**config.mk**
```make
export PLATFORM = asap7
export DESIGN_NAME = instr_fetch_unit_flat
export DESIGN_NICKNAME = d
export VERILOG_FILES = /design/src/rtl/ifu_pkg.sv /design/src/rtl/instr_fetch_unit_if.sv /design/src/rtl/ifu_buf2.sv /design/src/rtl/instr_fetch_unit.sv /design/src/flat_wrapper.sv
export SDC_FILE = /design/constraint.sdc
export NUM_CORES = 1
export LEC_CHECK = 0
export BUFFER_PORTS_ARGS = -buffer_cell BUFx2_ASAP7_75t_R
export CAP_MARGIN = 20
export CELL_PAD_IN_SITES_DETAIL_PLACEMENT = 0
export CELL_PAD_IN_SITES_GLOBAL_PLACEMENT = 2
export CORE_MARGIN = 1.2
export CORE_UTILIZATION = 41
export CORNER = TC
export DETAILED_ROUTE_END_ITERATION = 10
export PLACE_DENSITY = 0.84
export SLEW_MARGIN = 40
export SYNTH_ARGS = -nofsm -noshare
export SYNTH_HDL_FRONTEND = slang
export SYNTH_HIERARCHICAL = 1
export SYNTH_MINIMUM_KEEP_SIZE = 0
export SYNTH_SLANG_ARGS = --single-unit
```
**constraint.sdc**
```tcl
# times in ps, capacitances in fF
create_clock -name clk -period 790 [get_ports clk]
set_clock_uncertainty 15 [all_clocks]
set_input_delay 39.5 -clock clk [delete_from_list [all_inputs] [get_ports clk]]
set_output_delay 39.5 -clock clk [all_outputs]
set_load 0.5 [all_outputs]
```
**src/rtl/ifu_pkg.sv**
```systemverilog
// Instruction-word layout and opcodes shared by the fetch unit and the IR/ALU stage.
package ifu_pkg;

    localparam int unsigned OPER_TYPE_MSB = 31;
    localparam int unsigned OPER_TYPE_LSB = 27;
    localparam int unsigned RDST_MSB      = 26;
    localparam int unsigned RDST_LSB      = 22;
    localparam int unsigned RSRC1_MSB     = 21;
    localparam int unsigned RSRC1_LSB     = 17;
    localparam int unsigned MODE_BIT      = 16;
    localparam int unsigned RSRC2_MSB     = 15;
    localparam int unsigned RSRC2_LSB     = 11;
    localparam int unsigned ISRC_MSB      = 15;
    localparam int unsigned ISRC_LSB      = 0;

    typedef logic [4:0] opcode_t;

    localparam opcode_t OP_MOV  = 5'd1;
    localparam opcode_t OP_ADD  = 5'd2;
    localparam opcode_t OP_HALT = 5'd31;

    typedef enum logic [1:0] {
        ST_IDLE,
        ST_FETCH,
        ST_HALTED
    } ifu_state_t;

    function automatic opcode_t oper_type(input logic [31:0] word);
        return word[OPER_TYPE_MSB:OPER_TYPE_LSB];
    endfunction

endpackage

```
**src/rtl/instr_fetch_unit_if.sv**
```systemverilog
// Fetch-unit bus: instruction-memory read port, IR valid/ready stream and jump redirect.
interface instr_fetch_unit_if #(
    parameter int unsigned AW = 8
);
    logic          imem_en;
    logic [AW-1:0] imem_addr;
    logic [31:0]   imem_rdata;
    logic [31:0]   ir_out;
    logic [AW-1:0] ir_pc;
    logic          ir_valid;
    logic          ir_ready;
    logic          redirect_en;
    logic [AW-1:0] redirect_addr;

    modport master (
        output imem_en, imem_addr, ir_out, ir_pc, ir_valid,
        input  imem_rdata, ir_ready, redirect_en, redirect_addr
    );

    modport slave (
        input  imem_en, imem_addr, ir_out, ir_pc, ir_valid,
        output imem_rdata, ir_ready, redirect_en, redirect_addr
    );
endinterface

```
**src/rtl/ifu_buf2.sv**
```systemverilog
// Two-entry {pc, word} FIFO between memory read data and the IR stream; flush beats push.
module ifu_buf2 #(
    parameter int unsigned AW = 8
) (
    input  logic          clk,
    input  logic          rst_n,
    input  logic          push,
    input  logic          pop,
    input  logic          flush,
    input  logic [AW-1:0] push_pc,
    input  logic [31:0]   push_word,
    output logic [AW-1:0] head_pc,
    output logic [31:0]   head_word,
    output logic [1:0]    count
);
    logic [AW-1:0] pc_q   [2];
    logic [31:0]   word_q [2];
    logic          rd_ptr;
    logic          wr_ptr;
    logic          do_push;
    logic          do_pop;

    assign do_pop  = pop && (count != 2'd0);
    assign do_push = push && ((count != 2'd2) || do_pop);

    always_ff @(posedge clk or negedge rst_n) begin
        if (!rst_n) begin
            rd_ptr    <= 1'b0;
            wr_ptr    <= 1'b0;
            count     <= '0;
            pc_q[0]   <= '0;
            pc_q[1]   <= '0;
            word_q[0] <= '0;
            word_q[1] <= '0;
        end else if (flush) begin
            rd_ptr <= 1'b0;
            wr_ptr <= 1'b0;
            count  <= '0;
        end else begin
            if (do_push) begin
                pc_q[wr_ptr]   <= push_pc;
                word_q[wr_ptr] <= push_word;
                wr_ptr         <= ~wr_ptr;
            end
            if (do_pop) begin
                rd_ptr <= ~rd_ptr;
            end
            count <= count + {1'b0, do_push} - {1'b0, do_pop};
        end
    end

    assign head_pc   = pc_q[rd_ptr];
    assign head_word = word_q[rd_ptr];
endmodule

```
**src/rtl/instr_fetch_unit.sv**
```systemverilog
// Instruction fetch unit: PC, synchronous-memory reads, 2-deep IR buffer, redirect and HALT.
// Optional macro IFU_PERF_EN adds saturating perf_issued / perf_stall counters.
module instr_fetch_unit
    import ifu_pkg::*;
#(
    parameter int unsigned   AW       = 8,
    parameter logic [AW-1:0] RESET_PC = '0
) (
    input  logic               clk,
    input  logic               rst_n,
    input  logic               start,
    instr_fetch_unit_if.master bus,
    output logic               halted
`ifdef IFU_PERF_EN
    ,
    output logic [31:0]        perf_issued,
    output logic [31:0]        perf_stall
`endif
);
    ifu_state_t    state;
    ifu_state_t    state_nx;
    logic [AW-1:0] pc;
    logic [AW-1:0] inflight_pc;
    logic          inflight;
    logic [AW-1:0] head_pc;
    logic [31:0]   head_word;
    logic [1:0]    count;
    logic [2:0]    occupancy;
    logic          valid;
    logic          xfer;
    logic          redirect;
    logic          halt_xfer;
    logic          flush;
    logic          issue;

    assign valid     = (count != 2'd0);
    assign xfer      = valid && bus.ir_ready;
    assign occupancy = {1'b0, count} + {2'b0, inflight};
    assign flush     = redirect || halt_xfer;

    always_ff @(posedge clk or negedge rst_n) begin
        if (!rst_n) begin
            state <= ST_IDLE;
        end else begin
            state <= state_nx;
        end
    end

    always_comb begin
        state_nx  = state;
        redirect  = 1'b0;
        halt_xfer = 1'b0;
        issue     = 1'b0;
        case (state)
            ST_IDLE: begin
                if (start) state_nx = ST_FETCH;
            end
            ST_FETCH: begin
                redirect  = bus.redirect_en;
                halt_xfer = xfer && (oper_type(head_word) == OP_HALT) && !bus.redirect_en;
                if (halt_xfer) state_nx = ST_HALTED;
                // A head leaving this cycle frees its slot, keeping one read per cycle under ready.
                issue = !redirect && !halt_xfer && (occupancy < (3'd2 + {2'b0, xfer}));
            end
            ST_HALTED: begin
                if (bus.redirect_en) begin
                    redirect = 1'b1;
                    state_nx = ST_FETCH;
                end
            end
            default: state_nx = ST_IDLE;
        endcase
    end

    always_ff @(posedge clk or negedge rst_n) begin
        if (!rst_n) begin
            pc          <= RESET_PC;
            inflight    <= 1'b0;
            inflight_pc <= '0;
        end else begin
            inflight <= issue;
            if (issue) inflight_pc <= pc;
            if (redirect) begin
                pc <= bus.redirect_addr;
            end else if (issue) begin
                pc <= pc + 1'b1;
            end
        end
    end

    ifu_buf2 #(.AW(AW)) u_buf (
        .clk       (clk),
        .rst_n     (rst_n),
        .push      (inflight && !flush),
        .pop       (xfer),
        .flush     (flush),
        .push_pc   (inflight_pc),
        .push_word (bus.imem_rdata),
        .head_pc   (head_pc),
        .head_word (head_word),
        .count     (count)
    );

    assign bus.imem_en   = issue;
    assign bus.imem_addr = issue ? pc : '0;
    assign bus.ir_valid  = valid;
    assign bus.ir_out    = valid ? head_word : '0;
    assign bus.ir_pc     = valid ? head_pc : '0;
    assign halted        = (state == ST_HALTED);

`ifdef IFU_PERF_EN
    always_ff @(posedge clk or negedge rst_n) begin
        if (!rst_n) begin
            perf_issued <= '0;
            perf_stall  <= '0;
        end else begin
            if (xfer && (perf_issued != '1)) perf_issued <= perf_issued + 1'b1;
            if (valid && !bus.ir_ready && (perf_stall != '1)) perf_stall <= perf_stall + 1'b1;
        end
    end
`endif
endmodule

```
**src/flat_wrapper.sv**
```systemverilog
// flat-port wrapper written by rule: the top's interface ports become plain ports
module instr_fetch_unit_flat import ifu_pkg::*;
#(
    parameter int unsigned   AW       = 8,
    parameter logic [AW-1:0] RESET_PC = '0
)
  (clk, rst_n, start, halted, bus_imem_en, bus_imem_addr, bus_ir_out, bus_ir_pc, bus_ir_valid, bus_imem_rdata, bus_ir_ready, bus_redirect_en, bus_redirect_addr);
  instr_fetch_unit_if #(.AW(AW)) bus_i ();
  input  logic clk;
  input  logic rst_n;
  input  logic start;
  output logic halted;
  output wire logic [$bits(bus_i.imem_en)-1:0] bus_imem_en;
  output wire logic [$bits(bus_i.imem_addr)-1:0] bus_imem_addr;
  output wire logic [$bits(bus_i.ir_out)-1:0] bus_ir_out;
  output wire logic [$bits(bus_i.ir_pc)-1:0] bus_ir_pc;
  output wire logic [$bits(bus_i.ir_valid)-1:0] bus_ir_valid;
  input wire logic [$bits(bus_i.imem_rdata)-1:0] bus_imem_rdata;
  input wire logic [$bits(bus_i.ir_ready)-1:0] bus_ir_ready;
  input wire logic [$bits(bus_i.redirect_en)-1:0] bus_redirect_en;
  input wire logic [$bits(bus_i.redirect_addr)-1:0] bus_redirect_addr;
  assign bus_imem_en = bus_i.imem_en;
  assign bus_imem_addr = bus_i.imem_addr;
  assign bus_ir_out = bus_i.ir_out;
  assign bus_ir_pc = bus_i.ir_pc;
  assign bus_ir_valid = bus_i.ir_valid;
  assign bus_i.imem_rdata = bus_imem_rdata;
  assign bus_i.ir_ready = bus_ir_ready;
  assign bus_i.redirect_en = bus_redirect_en;
  assign bus_i.redirect_addr = bus_redirect_addr;
  instr_fetch_unit #(.AW(AW), .RESET_PC(RESET_PC)) u_core (.clk(clk), .rst_n(rst_n), .start(start), .bus(bus_i), .halted(halted));
endmodule
```
* Word-level counts from Yosys, hierarchy flattened
Index checks and enable logic that the tools add are counted.
** Word-level totals
- Flip-flop bits (word level) :: 103
- Input port bits :: 45
- Output and inout port bits :: 51
- Word-level logic and storage cells :: 83
** Cells by class
- $add $sub $neg :: 5
- Magnitude comparators :: 4
- Equal/unequal tests :: 7
- Mux-type cells :: 30
- Bitwise gates (word level) :: 5
- Reductions and logical operators :: 21
** Operator list (number)
- $mux 32 :: 5
- $bwmux 64 :: 1
- $mux 8 :: 8
- $demux 32 s1 :: 1
- $bwmux 16 :: 1
- $logic_and 1x1->1 :: 9
- $add 8x1->8 const B :: 1
- $demux 8 s1 :: 1
- $mux 2 :: 4
- $reduce_bool 2->1 :: 4
- $mux 1 :: 7
- $pmux 2 s3 :: 1
- $eq 5x5->1 const B :: 1
- $ge 2x2->1 const B :: 2
- $ne 2x1->1 const B :: 2
- $ne 2x2->1 const B :: 2
- $not 1->2 :: 2
- $add 2x1->3 :: 1
- $add 2x1->3 const A :: 1
- $logic_not 1->1 :: 3
- $lt 3x3->1 :: 1
- $not 1->1 :: 3
- $reduce_and 3->1 :: 1
- $add 2x1->2 :: 1
- other kinds (8) :: 9

* Longest topological paths before layout
Gate-level depths: netlist of run 1.
- Word-level depth :: 15
- Mapped depth :: 13
- Mapped depth without buffers :: 10

* By module
The synthesis of run 1 kept the hierarchy.
** By module, submodules not included
- ifu_buf2 :: times used 1, cells an instance 468, area an instance 64.385 µm²
- instr_fetch_unit :: times used 1, cells an instance 166, area an instance 20.879 µm²

* Worst setup path after synthesis of run 1
No wires, ideal clock.
- Kind :: reg-to-reg
- Start point :: reg u_core.u_buf.rd_ptr
- End point :: reg u_core/u_buf/pc_q[0] (netlist name)
- Setup time :: 18.8 ps
- Arrival time :: 429.5 ps
- Required time :: 756.2 ps
- Slack :: 326.7 ps
- Cell stages (with the launch flop) :: 14
- Buffers on the path :: 3
- Period minus slack after synthesis :: 463.3 ps
- Cell sequence :: DFFASRHQNx1 -> BUFx2 -> BUFx2 -> NAND2x1 -> OA21x2 -> AND4x1 -> AND4x2 -> AO21x1 -> NOR2x1 -> INVx1 -> AO31x2 -> BUFx2 -> OR4x1 -> OA21x2
** On the way
- Word-level cells in the longest chain between the ends :: 13
** RTL lines
- from (decl) :: line ifu_buf2.sv:18 : logic rd_ptr;
- from (signal assigned) :: line ifu_buf2.sv:46 : rd_ptr <= ~rd_ptr;
- $not 1->2 (implied by the code) * :: line ifu_buf2.sv:53 : assign head_word = word_q[rd_ptr];
- $mux 32 (implied by the code) * (3 in a row) :: line ifu_buf2.sv:53
- net u_core.head_word[27] :: line instr_fetch_unit.sv:26 : logic [31:0] head_word;
- $eq 5x5->1 * :: line instr_fetch_unit.sv:60 : halt_xfer = xfer && (oper_type(head_word) == OP_HALT) && !bus.redirect_en;
- $logic_and 1x1->1 * (2 in a row) :: line instr_fetch_unit.sv:60
- $mux 1 * :: line instr_fetch_unit.sv:54 : case (state)
- $logic_or 1x1->1 * :: line instr_fetch_unit.sv:39 : assign flush = redirect || halt_xfer;
- net u_core.flush :: line instr_fetch_unit.sv:33 : logic flush;
- $logic_not 1->1 :: line instr_fetch_unit.sv:94 : .push (inflight && !flush),
- $logic_and 1x1->1 :: line instr_fetch_unit.sv:94
- $logic_and 1x1->1 :: line ifu_buf2.sv:24 : assign do_push = push && ((count != 2'd2) || do_pop);
- $reduce_and 2->1 (no source line) *
- to (signal, indexed assignment) :: line ifu_buf2.sv:41 : pc_q[wr_ptr] <= push_pc;
- to (decl) :: line ifu_buf2.sv:16 : logic [AW-1:0] pc_q [2];
The timed path passes the listed nets; every way through them passes the cells marked *. The select of a mux whose other input is x is not followed.
A chain may end at the register's enable or synchronous reset.

* Final worst setup path of run 1
- Start point :: reg u_core.u_buf.rd_ptr
- End point :: reg u_core/u_buf/word_q[55] (netlist name)
** On the way
- Word-level cells in the longest chain between the ends :: 13
** RTL lines
- $not 1->2 (implied by the code) * :: line ifu_buf2.sv:53
- $mux 32 (implied by the code) * (3 in a row) :: line ifu_buf2.sv:53
- net u_core.head_word[31] :: line instr_fetch_unit.sv:26
- $eq 5x5->1 * :: line instr_fetch_unit.sv:60
- $logic_and 1x1->1 * (2 in a row) :: line instr_fetch_unit.sv:60
- $mux 1 * :: line instr_fetch_unit.sv:54
- $logic_or 1x1->1 * :: line instr_fetch_unit.sv:39
- net u_core.flush :: line instr_fetch_unit.sv:33
- $logic_not 1->1 :: line instr_fetch_unit.sv:94
- $logic_and 1x1->1 :: line instr_fetch_unit.sv:94
- $logic_and 1x1->1 :: line ifu_buf2.sv:24
- $reduce_and 2->1 (no source line) *
- to (signal, indexed assignment) :: line ifu_buf2.sv:42 : word_q[wr_ptr] <= push_word;
- to (decl) :: line ifu_buf2.sv:17 : logic [31:0] word_q [2];
Marked as above.

==> flow_summary.ini, run 1 <==
[routing]
ant_nets = 0
drt-initial-drc-count = 147
first_pass_iters = 4
routed_wl_um = 1910
drc = 0
avgViaCountPerCell = 6.71
wl_per_cell_um = 1.98
via_count = 6456

[logic_synthesis]
yosys_warnings = 34
synth_top_area_frac = 0.458
async_flop_share = 1.00
synth_area_sq_um = 85.3
yosys-top-cells-area = DFFASRHQNx1 46%, OA21x2 11%, NAND2x1 5.4%, OR4x1 5.3%, INVx1 5.2%
synth_seq_cells = 103
synth-seq-area-share = 0.458
syn_area_per_cell_sq_um = 0.134
synth_most_common_cell = DFFASRHQNx1
synth_cell_types = 34
synth_common_cells = 103 x DFFASRHQNx1, 101 x INVx1, 93 x OA21x2, 53 x NAND2x1, 48 x AND2x2
synth_cells = 634
synth_top_flop_cell = DFFASRHQNx1
synth_area_leader_cell = DFFASRHQNx1

[clock_tree]
cts_setup_buffers = 0
clk_pin_slew_ps = 27
cts_inserted_buffers = 9
clock_path_buffers = 2
cts.sinks = 103
cts_tree = built
cts_resized = 0
cts_root_buf = BUFx4
htree_levels = 3
insertion_delay_ps = 67

[global_route]
grt_pass1_wl_um = 3050
gr-total-overflow = 0
grt_pass1_vias = 6130
grt_usage = 0.0828
grt_start_max_net_pins = 70

[timing]
setup_tns_ps = 0
period_share = 0.874
fmax_mhz = 1450
hold_viol = 0
maxSlewViolCount = 0
tightest_slew_ps = 182
finalSetupViolCount = 0
relSlewSlack = 0.431
rsz0062_at_grt = no
period_minus_slack_ps = 690

[hold_path]
min_path_type = primary input to flip-flop

[power_and_ir_drop]
ir_drop_v = 0.00116
p_leak_nw = 71.5
power.density_mw_per_mm2 = 4420

[floorplanning]
fp-row-count = 52
initial_utilization = 0.423
die_y_um = 16.8
io_pins = 96
core_area_sq_um = 202
die_w_um = 16.8
die_area_sq_um = 283

[cells_and_area]
postLayoutCoreUtil = 0.506
diodes = 0
drive_gt1_frac = 0.423
syn_to_final_growth_pct = 19.7
fin_nets = 899

[worst_setup_path]
worstPathRequired_ps = 824
start_kind = flip-flop
critical_path.cell_chain = BUFx3 -> NAND2x1 -> OA21x2 -> AND4x2 -> AO21x1 -> BUFx3 -> INVx1 -> AND2x2 -> NAND2x2 -> OA21x2
cp_max_fo = 43
cp-end-kind = flip-flop
crit_arrival_ps = 724
worst_path_largest_cell_delay_ps = 122
critical_path_class = flip-flop to flip-flop
cp_slowest_cell = NAND2x2

[outcome]
status = finished, final reports clean

[place]
port_buffers = 95
gp_congestion = 0.530
dpl.hpwl_um = 1200

[flow_run]
max_cap_viol_count = 0
kinds of logic (layout without fill, tap and decap cells):
family	count (synthesis)	after routing	share of synthesized area
compound gates	158	158	0.193
xor+xnor	4	4	0.00752
buf+inv	151	274	0.104
flops	103	103	0.458
other cells	2	103	0.00103
simple gates	216	216	0.236
registers in the layout, indices dropped and copies added (netlist names):
name and cells:
u_core/state 2, u_core/u_buf/wr_ptr 1, u_core/u_buf/rd_ptr 1, u_core/inflight 1, u_core/pc 8, u_core/u_buf/pc_q 16
u_core/u_buf/count 2, u_core/inflight_pc 8, u_core/u_buf/word_q 64
critical path, delay by kind of cell, from the launching register on:
family,cells,cell delay [ps]
AO/OA/AOI/OAI,3,99
flip-flops,1,97
buffers and inverters,3,157
AND/OR/NAND/NOR,4,266
layer usage:
layer,share of wire,vias to the layer above,wire [um],global-route usage
M1,-,2409,-,-
M2,0.40,3592,763,0.196
M3,0.48,391,920,0.164
M4,0.085,64,162,0.0193
M5,0.031,0,60,0.0246
M6,0,0,0,0
M7,0,-,0,0
stage by stage:
stage	total power [mW]	cell area (sq um)	hold slack [ps]	instances	setup slack, ps
after global placement	0.362	95.9	43.1	892	135
after floorplan	0.338	89.7	3.34	735	327
final	0.451	102	4.29	962	99.9
after CTS	0.452	101	0.242	955	124
after detailed placement	0.364	95.9	43.5	892	127
after global routing	0.468	102	0.332	962	95.3
power by group:
part	total, mW	switching [mW]	leakage (nW)	internal (mW)
combinational	0.153	0.0693	51.3	0.0838
sequential	0.212	0.0213	18.2	0.190
clock	0.0864	0.0506	2.06	0.0358
final timing paths:
| check | from | to | slack [ps] | depth (start not counted) |
|---|---|---|---|---|
| worst max-delay path | u_core/u_buf/rd_ptr | u_core/u_buf/word_q[55] | 100 | 10 |
| worst min-delay path | start | u_core/state[0] | 4 | 3 |
| worst max register to register | u_core/u_buf/rd_ptr | u_core/u_buf/word_q[55] | 100 | 10 |
| worst min register to register | u_core/pc[7] | u_core/inflight_pc[7] | 55 | 2 |
| max in group asynchronous | rst_n | u_core/u_buf/word_q[38] | 657 | 7 |
| min in group asynchronous | rst_n | u_core/u_buf/word_q[51] | 16 | 5 |
timing repair:
item,in CTS,in global routing
endpoints found under the hold margin,75,9
hold buffers,48,5
setup endpoints to repair,0,0
area by class of cell:
| class | count | area, sq um |
|---|---|---|
| tap | 104 | 3.03 |
| tie | 103 | 4.51 |
| fill | 1108 | 99.6 |
| inverter | 104 | 4.67 |
| sequential | 103 | 39.0 |
| clock inverter | 2 | 0.175 |
| multi-input combinational | 378 | 37.3 |
| clock buffer | 13 | 1.52 |
| timing repair buffer | 155 | 11.9 |
placed cells by master, fill, tap and decap left out, drive strengths merged, types with 40 or more instances in the layout:
| cell | n |
|---|---|
| BUF | 168 |
| INV | 106 |
| DFFASRHQN | 103 |
| TIEHI | 103 |
| OA21 | 93 |
| NAND2 | 55 |
| AO21 | 50 |
| AND2 | 48 |
| OR4 | 44 |
| AND3 | 40 |
Power figures use the tool's default switching activity.
==> run 2, diff against run 1 <==
--- a/config.mk
+++ b/config.mk
@@ -13,6 +13,7 @@
 export CORE_UTILIZATION = 41
 export CORNER = TC
 export DETAILED_ROUTE_END_ITERATION = 10
+export GPL_TIMING_DRIVEN = 0
 export PLACE_DENSITY = 0.84
 export SLEW_MARGIN = 40
 export SYNTH_ARGS = -nofsm -noshare
==> run 2 against run 1 <==
Net effect:
- critical path depth rose by 4
- die area did not move
- worst hold slack got worse by 0.86 ps
- sequential share of layout area fell by 1.5 points
- total power rose by 1.5%
- routed wire length rose by 9.2%
- via count rose by 3.8%
- utilization rose by 2.1 points
- largest cell class unchanged
- clock-buffer cell count fell by 1
- setup slack improved by 140 ps
==> flow_summary.ini, run 2 (same netlist as run 1, synthesis figures left out) <==
[outcome]
status = finished, final reports clean

[place]
port_buffers = 95
dpl.hpwl_um = 1470
gp_congestion = 0.532

[cells_and_area]
largest_reg_flops = 64
drive_gt1_frac = 0.452
fin_nets = 944
layout_commonest_cell = BUFx2
postLayoutCoreUtil = 0.527
top_register = u_core/u_buf/word_q
diodes = 0
fillers = 1112
largest_registers = u_core/u_buf/word_q (64), u_core/u_buf/pc_q (16)
syn_to_final_growth_pct = 24.6
final_cell_mix = 188 x BUFx2, 103 x DFFASRHQNx1, 103 x TIEHIx1

[routing]
first_pass_iters = 4
drc = 0
wl_per_cell_um = 2.07
routed_wl_um = 2080
ant_nets = 0
wl_m4_um = 165
drt-initial-drc-count = 155
route.m3.wl_um = 1010
via_count = 6702
m2Wirelength_um = 845
avgViaCountPerCell = 6.65

[floorplanning]
die_y_um = 16.8
die_area_sq_um = 283
fp-row-count = 52
die_w_um = 16.8
io_pins = 96
initial_utilization = 0.423
core_area_sq_um = 202

[clock_tree]
cts_tree = built
htree_levels = 3
clk_pin_slew_ps = 30
cts_root_buf = BUFx4
cts.sinks = 103
cts_setup_buffers = 0
cts_inserted_buffers = 9
clock_path_buffers = 2
insertion_delay_ps = 67

[worst_setup_path]
crit_arrival_ps = 493
start_kind = flip-flop
cp_slowest_cell = DFFASRHQNx1
worst_path_largest_cell_delay_ps = 59
critical_path.cell_chain = BUFx2 -> BUFx2 -> NAND2x1 -> OA21x2 -> AND4x1 -> AND4x2 -> OR2x6 -> OR3x1 -> BUFx6f -> INVx5 -> BUFx12f -> BUFx12f -> AND2x2 -> BUFx2
critical_path_class = flip-flop to output pin
cp-end-kind = output pin
crit_top_cell = BUFx2
path_buf_inv = 7
cp_max_fo = 11
worstPathRequired_ps = 736
path_delay_family = simple AND/OR/NAND/NOR gates

[power_and_ir_drop]
switching_share = 0.318
clkPwrFrac = 0.190
ir_drop_v = 0.00121
internal-power_uw = 312
power.density_mw_per_mm2 = 4310
p_comb_frac = 0.350
p_leak_nw = 77.9
switchingPower_uw = 146
seqPwrFrac = 0.460

[timing]
hold_viol = 0
tightest_slew_ps = 160
period_share = 0.693
setup_tns_ps = 0
relSlewSlack = 0.501
rsz0062_at_grt = no
maxSlewViolCount = 0
fmax_mhz = 1830
period_minus_slack_ps = 547
finalSetupViolCount = 0
whs_ps = 3.43

[global_route]
grt_pass1_vias = 6316
grt_usage = 0.0903
grt_pass1_wl_um = 3270
gr-total-overflow = 0
grt_start_max_net_pins = 40

[hold_path]
min_path_type = primary input to flip-flop

[flow_run]
max_cap_viol_count = 0
run 2: changes by cell type in the layout (fill, tap and decap cells not counted):
cell     before  now
INVx3         0    2
BUFx6f        0    5
BUFx8         3    1
BUFx24        0    1
BUFx16f       2    1
INVx4         3    2
BUFx3         5    3
BUFx2       148  188
INVx5         1    2
BUFx12f       0    2
BUFx4        10    9
BUFx10        0    1
BUFx5         0    1
run 2: worst register-to-register path: cells and delay by family, from the launching register on:
kind	cells	stage delay (ps)
buf+inv	4	144
simple gates	5	170
flops	1	59
compound gates	4	136
run 2: routing by layer:
metal  global-route usage  share of wire  vias up
M4                 0.0202          0.079       63
M3                  0.181           0.48      409
M1                      -              -     2500
M7                      0              0        -
M2                  0.215           0.41     3730
M5                 0.0243          0.030        0
M6                      0              0        0
run 2: stage by stage:
step,setup slack [ps],area (sq um),std cells,power [mW]
2_1_floorplan,327,89.7,735,0.338
4_1_cts,240,106,1003,0.459
3_5_place_dp,261,100,936,0.370
6_report,243,106,1008,0.458
3_3_place_gp,265,99.6,934,0.368
5_1_grt,224,106,1008,0.476
run 2: path summary, 6_finish.rpt:
check | depth (start not counted) | end | slack [ps] | startpoint
min reg2reg | 2 | u_core/inflight_pc[7] | 55 | u_core/pc[7]
max reg2reg | 13 | u_core/u_buf/word_q[1] | 250 | u_core/u_buf/rd_ptr
max in group asynchronous | 5 | u_core/u_buf/word_q[44] | 669 | rst_n
min | 4 | u_core/u_buf/word_q[60] | 3 | bus_imem_rdata[28]
max | 14 | bus_imem_addr[7] | 243 | u_core/u_buf/rd_ptr
min in group asynchronous | 5 | u_core/u_buf/word_q[58] | 17 | rst_n
run 2: area by class of cell:
type,instances,area [sq um],share of cell area
clock buffer,12,1.37,0.0129
inverter,104,4.67,0.0439
sequential,103,39.0,0.368
timing repair buffer,153,11.8,0.111
multi-input combinational,378,37.3,0.351
tie,103,4.51,0.0424
tap,104,3.03,0.0285
buffer,47,4.21,0.0397
clock inverter,4,0.335,0.00316
run 2: repair_timing:
| action | in CTS | in global routing |
|---|---|---|
| endpoints found under the hold margin | 72 | 5 |
| gates resized for setup | 0 | 0 |
| hold buffers | 51 | 5 |
run 2: power by group through the flow:
stage	sequential, mW	clock, mW	combinational [mW]
floorplan	0.213	0	0.125
global placement	0.215	0	0.152
detailed placement	0.216	0	0.154
CTS	0.211	0.0884	0.160
global route	0.213	0.0930	0.170
finish	0.211	0.0871	0.160
